**src/rtl/image_scan_pkg.sv**
```systemverilog
// rtl/image_scan_pkg.sv - shared types and default geometry for the raster pixel scanner
// Purpose : scan FSM state encoding and default image size used by image_pixel_scanner.
// Contents: DEFAULT_IMG_W, DEFAULT_IMG_H, scan_state_e {IDLE, SCAN, DONE}.
package image_scan_pkg;

    localparam int DEFAULT_IMG_W = 8;
    localparam int DEFAULT_IMG_H = 8;

    typedef enum logic [1:0] {
        IDLE = 2'd0,
        SCAN = 2'd1,
        DONE = 2'd2
    } scan_state_e;

endpackage

```
**src/rtl/raster_coord_counter.sv**
```systemverilog
// rtl/raster_coord_counter.sv - x/y raster coordinate counter with clear, enable and wrap
// Purpose : tracks the (x,y) position of the current raster index; x wraps IMG_W-1 -> 0 and
//           bumps y, y wraps IMG_H-1 -> 0.
// Ports   : clk, rst_n (async active-low), clr (sync clear, wins over en), en (advance one pixel),
//           x [XW], y [YW], last (position is the final pixel of the frame).
module raster_coord_counter #(
    parameter int  IMG_W = 8,
    parameter int  IMG_H = 8,
    localparam int XW    = $clog2(IMG_W),
    localparam int YW    = $clog2(IMG_H)
) (
    input  logic          clk,
    input  logic          rst_n,
    input  logic          clr,
    input  logic          en,
    output logic [XW-1:0] x,
    output logic [YW-1:0] y,
    output logic          last
);

    localparam logic [XW-1:0] X_MAX = XW'(IMG_W - 1);
    localparam logic [YW-1:0] Y_MAX = YW'(IMG_H - 1);

    logic [XW-1:0] x_q, x_d;
    logic [YW-1:0] y_q, y_d;

    always_comb begin
        x_d = x_q;
        y_d = y_q;
        if (clr) begin
            x_d = '0;
            y_d = '0;
        end else if (en) begin
            if (x_q == X_MAX) begin
                x_d = '0;
                y_d = (y_q == Y_MAX) ? '0 : y_q + 1'b1;
            end else begin
                x_d = x_q + 1'b1;
            end
        end
    end

    always_ff @(posedge clk or negedge rst_n) begin
        if (!rst_n) begin
            x_q <= '0;
            y_q <= '0;
        end else begin
            x_q <= x_d;
            y_q <= y_d;
        end
    end

    assign x    = x_q;
    assign y    = y_q;
    assign last = (x_q == X_MAX) && (y_q == Y_MAX);

endmodule

```
**src/rtl/image_pixel_scanner.sv**
```systemverilog
// rtl/image_pixel_scanner.sv - raster scanner streaming a latched binary image one pixel per beat
// Purpose : on start (IDLE only) latches img into a shadow register and streams its pixels in
//           row-major order with (x,y) over a valid/ready interface, then pulses done and
//           publishes the number of set pixels in the frame.
// Ports   : clk, rst_n (async active-low), start, img [NPIX],
//           out_valid, out_ready, out_pix, out_x [XW], out_y [YW], out_last,
//           busy (SCAN or DONE), done (one-cycle frame-end pulse), set_count [CW].
// Config  : IMG_SCAN_SKIP_ZERO_EN - when defined, zero pixels are skipped internally at one per
//           cycle and only set pixels are emitted; out_last marks the final set pixel.
module image_pixel_scanner
    import image_scan_pkg::*;
#(
    parameter int  IMG_W = DEFAULT_IMG_W,
    parameter int  IMG_H = DEFAULT_IMG_H,
    localparam int XW    = $clog2(IMG_W),
    localparam int YW    = $clog2(IMG_H),
    localparam int NPIX  = IMG_W * IMG_H,
    localparam int CW    = $clog2(NPIX + 1)
) (
    input  logic            clk,
    input  logic            rst_n,
    input  logic            start,
    input  logic [NPIX-1:0] img,
    output logic            out_valid,
    input  logic            out_ready,
    output logic            out_pix,
    output logic [XW-1:0]   out_x,
    output logic [YW-1:0]   out_y,
    output logic            out_last,
    output logic            busy,
    output logic            done,
    output logic [CW-1:0]   set_count
);

    localparam int IW = $clog2(NPIX);

    scan_state_e     state_q, state_d;
    logic [NPIX-1:0] shadow_q, shadow_d;
    logic [IW-1:0]   index_q, index_d;
    logic [CW-1:0]   count_q, count_d;
    logic [CW-1:0]   set_count_q, set_count_d;

    logic            cnt_clr, cnt_en;
    logic [XW-1:0]   coord_x;
    logic [YW-1:0]   coord_y;
    logic            coord_last;

    logic            cur_pix;
    logic            beat_valid;
    logic            beat_last;
    logic            handshake;
    logic            advance;
    logic            finish;

    raster_coord_counter #(
        .IMG_W (IMG_W),
        .IMG_H (IMG_H)
    ) u_coord (
        .clk   (clk),
        .rst_n (rst_n),
        .clr   (cnt_clr),
        .en    (cnt_en),
        .x     (coord_x),
        .y     (coord_y),
        .last  (coord_last)
    );

    assign cur_pix = shadow_q[index_q];

`ifdef IMG_SCAN_SKIP_ZERO_EN
    logic [CW-1:0] index_p1;
    assign index_p1 = CW'(index_q) + 1'b1;

    // Only set pixels become beats; zeros are stepped over one per cycle without a beat.
    assign beat_valid = (state_q == SCAN) && cur_pix;
    // Last beat when nothing set remains strictly above the current index.
    assign beat_last  = ((shadow_q >> index_p1) == '0);
    assign handshake  = beat_valid && out_ready;
    assign advance    = handshake || ((state_q == SCAN) && !cur_pix);
    // A zero at the final index ends the frame with no pending beat.
    assign finish     = (handshake && beat_last) || ((state_q == SCAN) && !cur_pix && coord_last);
`else
    assign beat_valid = (state_q == SCAN);
    assign beat_last  = coord_last;
    assign handshake  = beat_valid && out_ready;
    assign advance    = handshake;
    assign finish     = handshake && beat_last;
`endif

    always_comb begin
        state_d     = state_q;
        shadow_d    = shadow_q;
        index_d     = index_q;
        count_d     = count_q;
        set_count_d = set_count_q;
        cnt_clr     = 1'b0;
        cnt_en      = 1'b0;

        case (state_q)
            IDLE: begin
                if (start) begin
                    state_d  = SCAN;
                    shadow_d = img;
                    index_d  = '0;
                    count_d  = '0;
                    cnt_clr  = 1'b1;
                end
            end
            SCAN: begin
                if (handshake && cur_pix) begin
                    count_d = count_q + 1'b1;
                end
                if (finish) begin
                    state_d     = DONE;
                    // Publish including the final beat so set_count is valid alongside done.
                    set_count_d = count_d;
                end else if (advance) begin
                    index_d = index_q + 1'b1;
                    cnt_en  = 1'b1;
                end
            end
            DONE: begin
                state_d = IDLE;
                index_d = '0;
                cnt_clr = 1'b1;
            end
            default: begin
                state_d = IDLE;
            end
        endcase
    end

    always_ff @(posedge clk or negedge rst_n) begin
        if (!rst_n) begin
            state_q     <= IDLE;
            shadow_q    <= '0;
            index_q     <= '0;
            count_q     <= '0;
            set_count_q <= '0;
        end else begin
            state_q     <= state_d;
            shadow_q    <= shadow_d;
            index_q     <= index_d;
            count_q     <= count_d;
            set_count_q <= set_count_d;
        end
    end

    assign out_valid = beat_valid;
    assign out_pix   = (state_q == SCAN) && cur_pix;
    assign out_x     = coord_x;
    assign out_y     = coord_y;
    assign out_last  = beat_valid && beat_last;
    assign busy      = (state_q != IDLE);
    assign done      = (state_q == DONE);
    assign set_count = set_count_q;

endmodule

```
**config.mk**
```make
export PLATFORM = asap7
export DESIGN_NAME = image_pixel_scanner
export DESIGN_NICKNAME = d
export VERILOG_FILES = /design/src/rtl/image_scan_pkg.sv /design/src/rtl/raster_coord_counter.sv /design/src/rtl/image_pixel_scanner.sv
export SDC_FILE = /design/constraint.sdc
export NUM_CORES = 1
export LEC_CHECK = 0
export ABC_AREA = 0
export BUFFER_PORTS_ARGS = -buffer_cell BUFx2_ASAP7_75t_R
export CAP_MARGIN = 25
export CELL_PAD_IN_SITES_DETAIL_PLACEMENT = 1
export CELL_PAD_IN_SITES_GLOBAL_PLACEMENT = 2
export CORE_MARGIN = 1.5
export CORE_UTILIZATION = 35
export CORNER = TC
export CTS_BUF_LIST = BUFx4_ASAP7_75t_R BUFx8_ASAP7_75t_R BUFx16f_ASAP7_75t_R
export DETAILED_ROUTE_END_ITERATION = 10
export GPL_ROUTABILITY_DRIVEN = 0
export PLACE_DENSITY_LB_ADDON = 0.1
export SYNTH_ARGS = -nofsm -noshare
export SYNTH_HDL_FRONTEND = slang
export SYNTH_SLANG_ARGS = --single-unit
```
**constraint.sdc**
```tcl
# times in ps, capacitances in fF
create_clock -name clk -period 370 [get_ports clk]
set_clock_uncertainty 20 [all_clocks]
set_input_delay 0 -clock clk [delete_from_list [all_inputs] [get_ports clk]]
set_output_delay 0 -clock clk [all_outputs]
set_load 2 [all_outputs]
```
==> results of run 1 <==
## worst min-delay path, stage by stage
cell    delay [ps]
BUFx2           15
BUFx2           18
BUFx2           18
BUFx2           18
AO21x1          20
BUFx2           18
## metal layers
layer,track usage,vias to the layer above,part of all wire
M7,0,-,0
M1,-,2551,-
M2,0.167,3622,0.38
M3,0.147,277,0.52
M4,0.0204,56,0.060
M6,0,0,0
M5,0.0257,0,0.031
## flip-flops by register name, indices dropped and copies added (netlist names)
| signal | count |
|---|---|
| u_coord.y | 3 |
| count_q | 7 |
| set_count | 7 |
| index_q | 6 |
| u_coord.x | 3 |
| shadow_q | 64 |
| state_q | 2 |
## metrics by stage
step                      hold slack, ps  power, mW  setup slack [ps]
after floorplan                    -41.2      0.858              11.7
after detailed placement            4.77      0.955             -12.5
after CTS                          -70.0       1.20             -16.5
after global placement              4.61      0.947             -6.28
final                               2.26       1.25             -17.1
after global routing               0.705       1.30             -25.0
## power groups by stage
stage	Clock, mW	Sequential [mW]	Combinational, mW
final	0.166	0.416	0.667
after global routing	0.176	0.420	0.701
after CTS	0.169	0.416	0.619
after detailed placement	0	0.425	0.530
after global placement	0	0.424	0.523
after floorplan	0	0.410	0.448
## area by class of cell
cell class	count	share of cell area
Inverter	42	0.0177
Clock inverter	4	0.00261
Tie cell	92	0.0360
Sequential cell	92	0.312
Multi-Input combinational cell	322	0.286
Timing Repair Buffer	443	0.305
Tap cell	104	0.0271
Clock buffer	11	0.0113
Timing Repair inverter	2	0.00209
## kinds of logic after synthesis
family,after synthesis,share of synthesized area
simple gates,170,0.216
compound gates,145,0.212
flops,92,0.492
buf+inv,68,0.0629
xor+xnor,7,0.0167
other cells,1,0.000617
## worst max path at each step
stage	from	endpoint	slack (ps)
2_1_floorplan	index_q[1]	count_q[3]	12
3_3_place_gp	index_q[0]	count_q[3]	-6
3_5_place_dp	index_q[0]	set_count[4]	-13
4_1_cts	index_q[0]	out_pix	-17
5_1_grt	index_q[0]	out_pix	-25
6_report	index_q[0]	set_count[4]	-17
## what timing repair did
| item | 4_1_cts | 5_1_grt |
|---|---|---|
| resized for setup | 17 | 8 |
| hold buffers | 159 | 169 |
| pin swaps | 5 | 9 |
| endpoints found under the hold margin | 134 | 134 |
| setup endpoints to repair | 15 | 33 |
| gates cloned | 4 | 1 |
| setup buffers | 7 | 4 |
## synth_stat cells (2+ instances only)
cell         count
AO21x1          93
BUFx3            2
AND4x1           5
AOI22x1          5
NAND2x1         28
AOI21x1          8
BUFx2           18
BUFx6f           3
AO22x2           3
OA211x2          9
OAI21x1          8
DFFASRHQNx1     92
AO21x2           2
AO31x2           2
XNOR2x2          3
OR2x2            7
AND2x2          31
AND3x1          14
INVx1           41
BUFx12f          2
NOR2x1          68
OA21x2           3
XNOR2x1          4
OA22x2           4
OR3x1           12
==> results.tsv, run 1 <==
stage	metric	value	unit
status	status	finished with violations	
status	failing checks	setup timing	
worst_hold_path	Hold Path Origin	img[24]	
worst_hold_path	Hold EP	shadow_q[24]	
cells_and_area	most frequent cells in the layout	BUFx2, AO21x1, DFFASRHQNx1, TIEHIx1, NOR2x1	
sta	setup tns final	-153	ps
critical_path	Crit Reg-Reg Startpoint	index_q[0]	
job	max-cap viol count	0	
critical_path	R2R Path End	set_count[4]	
floorplanning	Initial Utilization	0.356	
grt	global-route usage over all layers	0.0738	
synth	syn avg cell area	0.147	um2
grt	grt ovf	0	
routing	drt drc	0	
clocking	Worst-Skew Late Latency	66	ps
synth	post-synth top area cell	DFFASRHQNx1	
synth	Seq/Total Area, Yosys	0.492	
sta	final hold vios	0	
critical_path	CP Class	register to register	
routing	drt wl/cell	1.90	um
placed_design	port bufs	85	
routing	Vias	6506	
sta	Slew Viols, Final	0	
routing	WL M2	815	um
worst_hold_path	worst min-delay path class	primary input to register	
critical_path	CP arrival	427	ps
pwr	Switch Pwr	0.469	mW
pwr	internal power	0.779	mW
grt	vias in the first global route	5811	
routing	drt total wl	2.12	mm
critical_path	cell chain of the critical path	BUFx6f > BUFx12f > BUFx12f > OA211x2 > OAI21x1 > AO33x2 > AOI221x1 > AND3x4 > AO21x1 > OA211x2	
pwr	Flop pwr share	0.333	
routing	M3 wire length	1.11	mm
synth	cell area after synthesis	70.9	um2
routing	Routed Antenna Nets	0	
sta	Achievable Freq	2.58	GHz
clocking	CTS tree	done	
cells_and_area	Antenna diodes	0	
critical_path	worst-path fanout max	6	
sta	RSZ-0062 raised after global routing	true	
synth	Mapped Cells	483	
sta	Worst Slack Setup Final	-17.1	ps
synth	FF+latch count, synth	92	
cells_and_area	design area	112	um2
synth	ys flop type	DFFASRHQNx1	
cells_and_area	layout overhead on the synthesized area	57.7	%
clocking	CTS Buf Count	9	
critical_path	slowest stage delay, CP	68	ps
critical_path	Crit. End Element	register	
cells_and_area	Post-Layout Cell Count	1112	
clocking	CTS clk-pin slew, worst paths	27	ps
grt	first-pass GRT wire length	2.85	mm
routing	initial DRC count	117	
synth	Synth cell types	41	
worst_hold_path	WHS Path Cells	6	
floorplanning	# rows	52	
floorplanning	Total Die Area	297	um2
critical_path	Startpoint Class	register	
synth	area share of the largest cell type after synthesis	0.492	
placed_design	Cell Area, Placed	83.5	um2
synth	Synth area leaders	DFFASRHQNx1, AO21x1, NOR2x1	
routing	M4 routed WL	126	um
floorplanning	core area	199	um2
routing	drt pass-1 iters	3	
placed_design	post-DP HPWL	1.17	mm
pwr	clock network fraction of total power	0.133	
cells_and_area	Reg area	34.9	um2
cells_and_area	footprint of the multi-input gates	32.0	um2
pwr	sw frac	0.376	
routing	Avg Vias per Cell	5.85	
critical_path	R2R Setup Slk	-17	ps
clocking	clk root buf	BUFx4	
critical_path	stages on the worst setup path	10	
synth	Yosys Warn Count	1	
floorplanning	I/O pin count	86	
pwr	LEAKAGE	80.9	nW
clocking	clk sink count	92	
sta	Relative slew margins	0.478	
pwr	Comb power frac	0.534	
sta	Worst Tran Pin Value	167	ps
pwr	PD cells	11200	nW/um2
pwr	Max VDD drop	3.39	mV
sta	Tcrit/Tclk final	1.05	
grt	pin count of the biggest net entering global routing	130	
critical_path	Buf/Inv on CP	3	
critical_path	CP top delay family	compound AO/OA/AOI/OAI gates	
cells_and_area	Nets	1072	
sta	fin crit period	387	ps
cells_and_area	Layout fillers	1587	
clocking	Max H-tree Level	3	
synth	asr flop ratio synth	1.00	
critical_path	Crit path required time	410	ps
cells_and_area	most common cell after layout, fill and taps aside	BUFx2	
sta	Setup violations, final	15	
clocking	CTS max path bufs	2	
floorplanning	die height	17.2	um
floorplanning	die width	17.2	um
critical_path	Slowest-stage cell, CP	DFFASRHQNx1	
cells_and_area	share of cells above drive strength 1	0.533	
cells_and_area	final core occ	0.561	
placed_design	placed insts	753	
critical_path	Worst R2R Path Depth	10	
Power figures use the tool's default switching activity.
==> run 2: changes to the inputs <==
--- a/config.mk
+++ b/config.mk
@@ -16,6 +16,7 @@
 export CTS_BUF_LIST = BUFx4_ASAP7_75t_R BUFx8_ASAP7_75t_R BUFx16f_ASAP7_75t_R
 export DETAILED_ROUTE_END_ITERATION = 10
 export GPL_ROUTABILITY_DRIVEN = 0
+export MAX_ROUTING_LAYER = M5
 export PLACE_DENSITY_LB_ADDON = 0.1
 export SYNTH_ARGS = -nofsm -noshare
 export SYNTH_HDL_FRONTEND = slang
==> run 2 against run 1 <==
Net effect:
- power down 0.63%
- flip-flop and latch count unchanged
- highest routed layer unchanged
- largest power group unchanged
- hold slack better by 8.9 ps
- cell count up 0.36%
- cell area down 0.33%
- first-iteration DRC count down 18%
- sequential share of layout area up 0.10 points
- the run still ends with setup timing unresolved
==> results.tsv, run 2 (synthesis results as in run 1) <==
stage	metric	value	unit
critical_path	CP Class	register to register	
status	status	finished with violations	
grt	M4 Use GR	0.0246	
cells_and_area	Layout fillers	1572	
floorplanning	# rows	52	
grt	grt ovf	0	
clocking	Worst-Skew Late Latency	69	ps
critical_path	slowest stage delay, CP	63	ps
placed_design	port bufs	85	
sta	Relative slew margins	0.569	
worst_hold_path	worst min-delay path class	primary input to register	
critical_path	worst-path fanout max	14	
pwr	PD cells	11100	nW/um2
clocking	CTS max path bufs	2	
critical_path	Crit path required time	401	ps
floorplanning	I/O pin count	86	
cells_and_area	Largest register FFs	64	
sta	Tcrit/Tclk final	1.06	
sta	Worst Tran Pin Value	138	ps
critical_path	Crit. End Element	register	
cells_and_area	most flop-heavy register	shadow_q	
critical_path	Startpoint Class	register	
cells_and_area	most frequent cells in the layout	BUFx2, AO21x1, DFFASRHQNx1, TIEHIx1, NOR2x1	
routing	initial DRC count	96	
cells_and_area	most common cell after layout, fill and taps aside	BUFx2	
pwr	Max VDD drop	3.88	mV
clocking	Max H-tree Level	3	
routing	Avg Vias per Cell	5.86	
routing	drt wl/cell	1.97	um
pwr	LEAKAGE	80.1	nW
grt	grt M2 use	0.166	
clocking	CTS Buf Count	9	
status	failing checks	setup timing	
cells_and_area	Antenna diodes	0	
sta	RSZ-0062 raised after global routing	true	
clocking	CTS clk-pin slew, worst paths	32	ps
floorplanning	die height	17.2	um
grt	global-route usage over all layers	0.0944	
placed_design	post-DP HPWL	1.16	mm
clocking	CTS tree	done	
cells_and_area	layout overhead on the synthesized area	57.2	%
routing	Vias	6542	
job	max-cap viol count	0	
critical_path	Slowest-stage cell, CP	DFFASRHQNx1	
floorplanning	core area	199	um2
grt	M3 Use GR	0.145	
grt	GRT busiest layer	M2	
grt	vias in the first global route	5693	
routing	drt pass-1 iters	4	
clocking	clk root buf	BUFx4	
routing	drt total wl	2.19	mm
critical_path	cell chain of the critical path	BUFx2 > INVx6 > NAND2x1 > AO21x1 > AND4x1 > OA33x2 > BUFx3 > AND5x2 > XNOR2x1 > AO22x2	
sta	fin crit period	392	ps
floorplanning	die width	17.2	um
clocking	clk sink count	92	
pwr	Tot Pwr	1.24	mW
floorplanning	Initial Utilization	0.356	
sta	Setup violations, final	15	
critical_path	CP arrival	424	ps
critical_path	Buf/Inv on CP	3	
sta	Worst Slack Setup Final	-22.5	ps
sta	final hold vios	0	
sta	Slew Viols, Final	0	
grt	first-pass GRT wire length	2.83	mm
routing	drt drc	0	
cells_and_area	Nets	1075	
sta	setup tns final	-236	ps
critical_path	CP top delay family	buffers and inverters	
sta	Achievable Freq	2.55	GHz
routing	Routed Antenna Nets	0	
grt	pin count of the biggest net entering global routing	130	
cells_and_area	share of cells above drive strength 1	0.534	
floorplanning	Total Die Area	297	um2
==> run 2: cell count changes in the layout (fill, tap and decap cells not counted), moves of 2 or more <==
cell and delta:
BUFx2 +4, INVx6 +3, BUFx12f -2, BUFx3 +2, BUFx8 -2
==> run 2: power by group <==
| part | internal [mW] | leakage, nW | total, mW | switching (mW) |
|---|---|---|---|---|
| combinational | 0.356 | 61.9 | 0.658 | 0.302 |
| clock | 0.0540 | 1.82 | 0.167 | 0.113 |
| sequential | 0.349 | 16.4 | 0.415 | 0.0666 |
| total | 0.758 | 80.1 | 1.24 | 0.482 |
==> run 2: stage by stage <==
stage / utilization / worst slack, ps / hold WS (ps) / area [um2] / std cells
finish: 0.559 / -22.5 / 11.1 / 111 / 1116
CTS: 0.491 / -20.2 / -73.0 / 98.0 / 938
detailed placement: 0.419 / -11.9 / 4.77 / 83.5 / 753
global placement: 0.419 / -6.37 / 4.62 / 83.5 / 753
floorplan: - / 11.7 / -41.2 / 74.9 / 574
global route: 0.559 / -31.0 / 8.20 / 111 / 1116
==> run 2: repair_timing <==
item,4_1_cts,5_1_grt
cloned,4,1
pin swaps,7,6
setup buffers,6,4
resized for setup,15,3
endpoints found under the setup margin,15,42
hold endpoints to repair,134,134
hold buffers,159,173
==> run 2: layer usage <==
| layer | routed length, um | vias up |
|---|---|---|
| M1 | - | 2559 |
| M2 | 844 | 3659 |
| M7 | 0 | - |
| M4 | 124 | 56 |
| M3 | 1170 | 268 |
| M6 | 0 | 0 |
| M5 | 55 | 0 |
==> run 2: final cells by class <==
class / instances / area [um2] / share of cell area
Timing Repair Buffer: 446 / 33.9 / 0.304
Clock inverter: 7 / 0.627 / 0.00562
Clock buffer: 9 / 0.919 / 0.00824
Multi-Input combinational cell: 322 / 31.9 / 0.286
Timing Repair inverter: 2 / 0.204 / 0.00183
Sequential cell: 92 / 34.9 / 0.313
Tie cell: 92 / 4.02 / 0.0361
Inverter: 42 / 1.98 / 0.0178
Tap cell: 104 / 3.03 / 0.0272
==> run 2: worst reg2reg max path, stage delays in order, from the launching register on <==
cell and delay [ps]:
DFFASRHQNx1 63, BUFx2 48, INVx6 28, NAND2x1 23, AO21x1 22, AND4x1 31, OA33x2 30, BUFx3 24
AND5x2 39, XNOR2x1 24, AO22x2 24
==> run 2: worst paths after layout <==
kind                       cells after the start      endpoint          from  slack [ps]
setup / recovery                              10    count_q[1]    index_q[0]         -22
hold / removal                                 7  shadow_q[39]       img[39]          11
setup reg to reg                              10    count_q[1]    index_q[0]         -22
hold reg to reg                                1  u_coord.y[2]  u_coord.y[2]          43
max in group asynchronous                      7  shadow_q[42]         rst_n         267
min in group asynchronous                      7  shadow_q[40]         rst_n          14
==> run 3: changes to the inputs <==
--- a/config.mk
+++ b/config.mk
@@ -18,6 +18,8 @@
 export GPL_ROUTABILITY_DRIVEN = 0
 export MAX_ROUTING_LAYER = M5
 export PLACE_DENSITY_LB_ADDON = 0.1
+export SLEW_MARGIN = 25
 export SYNTH_ARGS = -nofsm -noshare
 export SYNTH_HDL_FRONTEND = slang
 export SYNTH_SLANG_ARGS = --single-unit
+export TNS_END_PERCENT = 20
==> run 3 against run 2 <==
Net effect:
- the flow still finishes with violations (setup timing)
- via count is 0.81% lower
- fmax down 1.9%
- setup slack worse by 7.5 ps
- cell count shrank 0.27%
- hold slack worse by 7.3 ps
- clock power barely moved
- sequential share of layout area barely moved
- non-clock buffer count decreased by 3
- clock-buffer cell count unchanged
- global-route usage about the same
- combinational power down 0.6%
- critical path type unchanged
- largest cell class unchanged
- largest power group unchanged
==> results.tsv, run 3 (synthesis results as in run 1) <==
stage	metric	value	unit
status	status	finished with violations	
status	failing checks	setup timing	
critical_path	slowest stage delay, CP	84	ps
sta	Worst Tran Pin Value	250	ps
clocking	CTS Buf Count	9	
cells_and_area	Post-Layout Cell Count	1113	
cells_and_area	Largest register FFs	64	
sta	Achievable Freq	2.50	GHz
critical_path	Crit path required time	413	ps
routing	initial DRC count	114	
critical_path	cell chain of the critical path	AND3x2 > BUFx24 > BUFx24 > NOR2x1 > AO21x1 > BUFx2	
sta	final hold vios	0	
routing	Vias	6489	
cells_and_area	share of cells above drive strength 1	0.532	
cells_and_area	layout overhead on the synthesized area	57.0	%
floorplanning	# rows	52	
routing	drt drc	0	
sta	Worst Slack Setup Final	-29.9	ps
cells_and_area	most frequent cells in the layout	BUFx2, AO21x1, DFFASRHQNx1, TIEHIx1, NOR2x1	
cells_and_area	most flop-heavy register	shadow_q	
floorplanning	die width	17.2	um
critical_path	Slowest-stage cell, CP	DFFASRHQNx1	
floorplanning	Total Die Area	297	um2
cells_and_area	Antenna diodes	0	
cells_and_area	most common cell after layout, fill and taps aside	BUFx2	
routing	drt wl/cell	1.90	um
clocking	CTS tree	done	
grt	first-pass GRT wire length	2.83	mm
routing	drt pass-1 iters	4	
clocking	CTS max path bufs	2	
pwr	PD cells	11100	nW/um2
grt	global-route usage over all layers	0.0944	
clocking	Worst-Skew Late Latency	69	ps
sta	Relative slew margins	0.218	
placed_design	post-DP HPWL	1.16	mm
grt	grt ovf	0	
routing	Avg Vias per Cell	5.83	
critical_path	most frequent cell on the critical path	BUFx24	
sta	fin crit period	400	ps
cells_and_area	Layout fillers	1580	
cells_and_area	Nets	1072	
placed_design	port bufs	85	
cells_and_area	Reg area	34.9	um2
clocking	Max H-tree Level	3	
clocking	CTS clk-pin slew, worst paths	30	ps
critical_path	CP arrival	443	ps
pwr	LEAKAGE	79.8	nW
worst_hold_path	worst min-delay path class	primary input to register	
placed_design	placed insts	753	
routing	Routed Antenna Nets	0	
pwr	Max VDD drop	3.83	mV
critical_path	worst-path fanout max	102	
clocking	clk root buf	BUFx4	
sta	RSZ-0062 raised after global routing	true	
critical_path	Crit. End Element	register	
sta	setup tns final	-621	ps
routing	drt total wl	2.12	mm
critical_path	CP Class	register to register	
cells_and_area	footprint of the multi-input gates	31.9	um2
grt	pin count of the biggest net entering global routing	130	
floorplanning	I/O pin count	86	
critical_path	Startpoint Class	register	
sta	Tcrit/Tclk final	1.08	
clocking	clk sink count	92	
job	max-cap viol count	0	
floorplanning	Initial Utilization	0.356	
floorplanning	die height	17.2	um
floorplanning	core area	199	um2
grt	vias in the first global route	5695	
sta	Slew Viols, Final	0	
sta	Setup violations, final	41	
run 3: per-layer routing:
| layer | track usage | up-vias | routed length [um] |
|---|---|---|---|
| M1 | - | 2553 | - |
| M2 | 0.166 | 3646 | 842 |
| M3 | 0.145 | 236 | 1120 |
| M4 | 0.0246 | 54 | 105 |
| M5 | 0.0181 | 0 | 54 |
| M6 | - | 0 | 0 |
| M7 | - | - | 0 |
run 3: report_power, final:
part,switching [mW],leakage [nW],internal (mW)
Sequential,0.0666,16.4,0.349
Clock,0.112,1.82,0.0540
Combinational,0.299,61.7,0.355
Total,0.478,79.8,0.757
run 3: cell type report:
class	count	share of cell area
Tap cell	104	0.0272
Multi-Input combinational cell	322	0.286
Sequential cell	92	0.313
Tie cell	92	0.0361
Clock inverter	7	0.00563
Clock buffer	9	0.00825
Timing Repair inverter	2	0.00183
Inverter	42	0.0178
Timing Repair Buffer	443	0.303
run 3: worst paths after layout:
kind                            cells past startpoint           end  slack (ps)         start
worst max-delay path                                6  shadow_q[27]         -30    state_q[0]
max in group asynchronous                           8    count_q[4]         257         rst_n
worst max register to register                      6  shadow_q[27]         -30    state_q[0]
min in group asynchronous                           7  set_count[2]          14         rst_n
worst min-delay path                                6  u_coord.x[1]           4         start
worst min register to register                      1  u_coord.y[2]          43  u_coord.y[2]
run 3: through the flow:
stage	util	cell area [um2]	power (mW)	hold slack, ps	setup WS, ps
after detailed placement	0.419	83.5	0.954	4.77	-11.9
final	0.558	111	1.24	3.82	-29.9
after floorplan	-	74.9	0.858	-41.2	11.7
after global placement	0.419	83.5	0.947	4.62	-6.37
after CTS	0.491	98.0	1.20	-73.0	-20.2
after global routing	0.558	111	1.28	1.29	-29.6
run 3: worst max-delay path: cells and delay by family, from the launching register on:
kind / cells / cell delay [ps]
flip-flops: 1 / 84
AND/OR/NAND/NOR: 2 / 81
buffers and inverters: 3 / 88
AO/OA/AOI/OAI: 1 / 30
run 3: repair_timing:
action                     in CTS  in global routing
setup endpoints to repair      15                 30
pin swaps                       8                  5
gates cloned                    4                  0
hold buffers                  159                173
hold endpoints to repair      134                134
setup buffers                   6                  1
resized for setup              15                  3
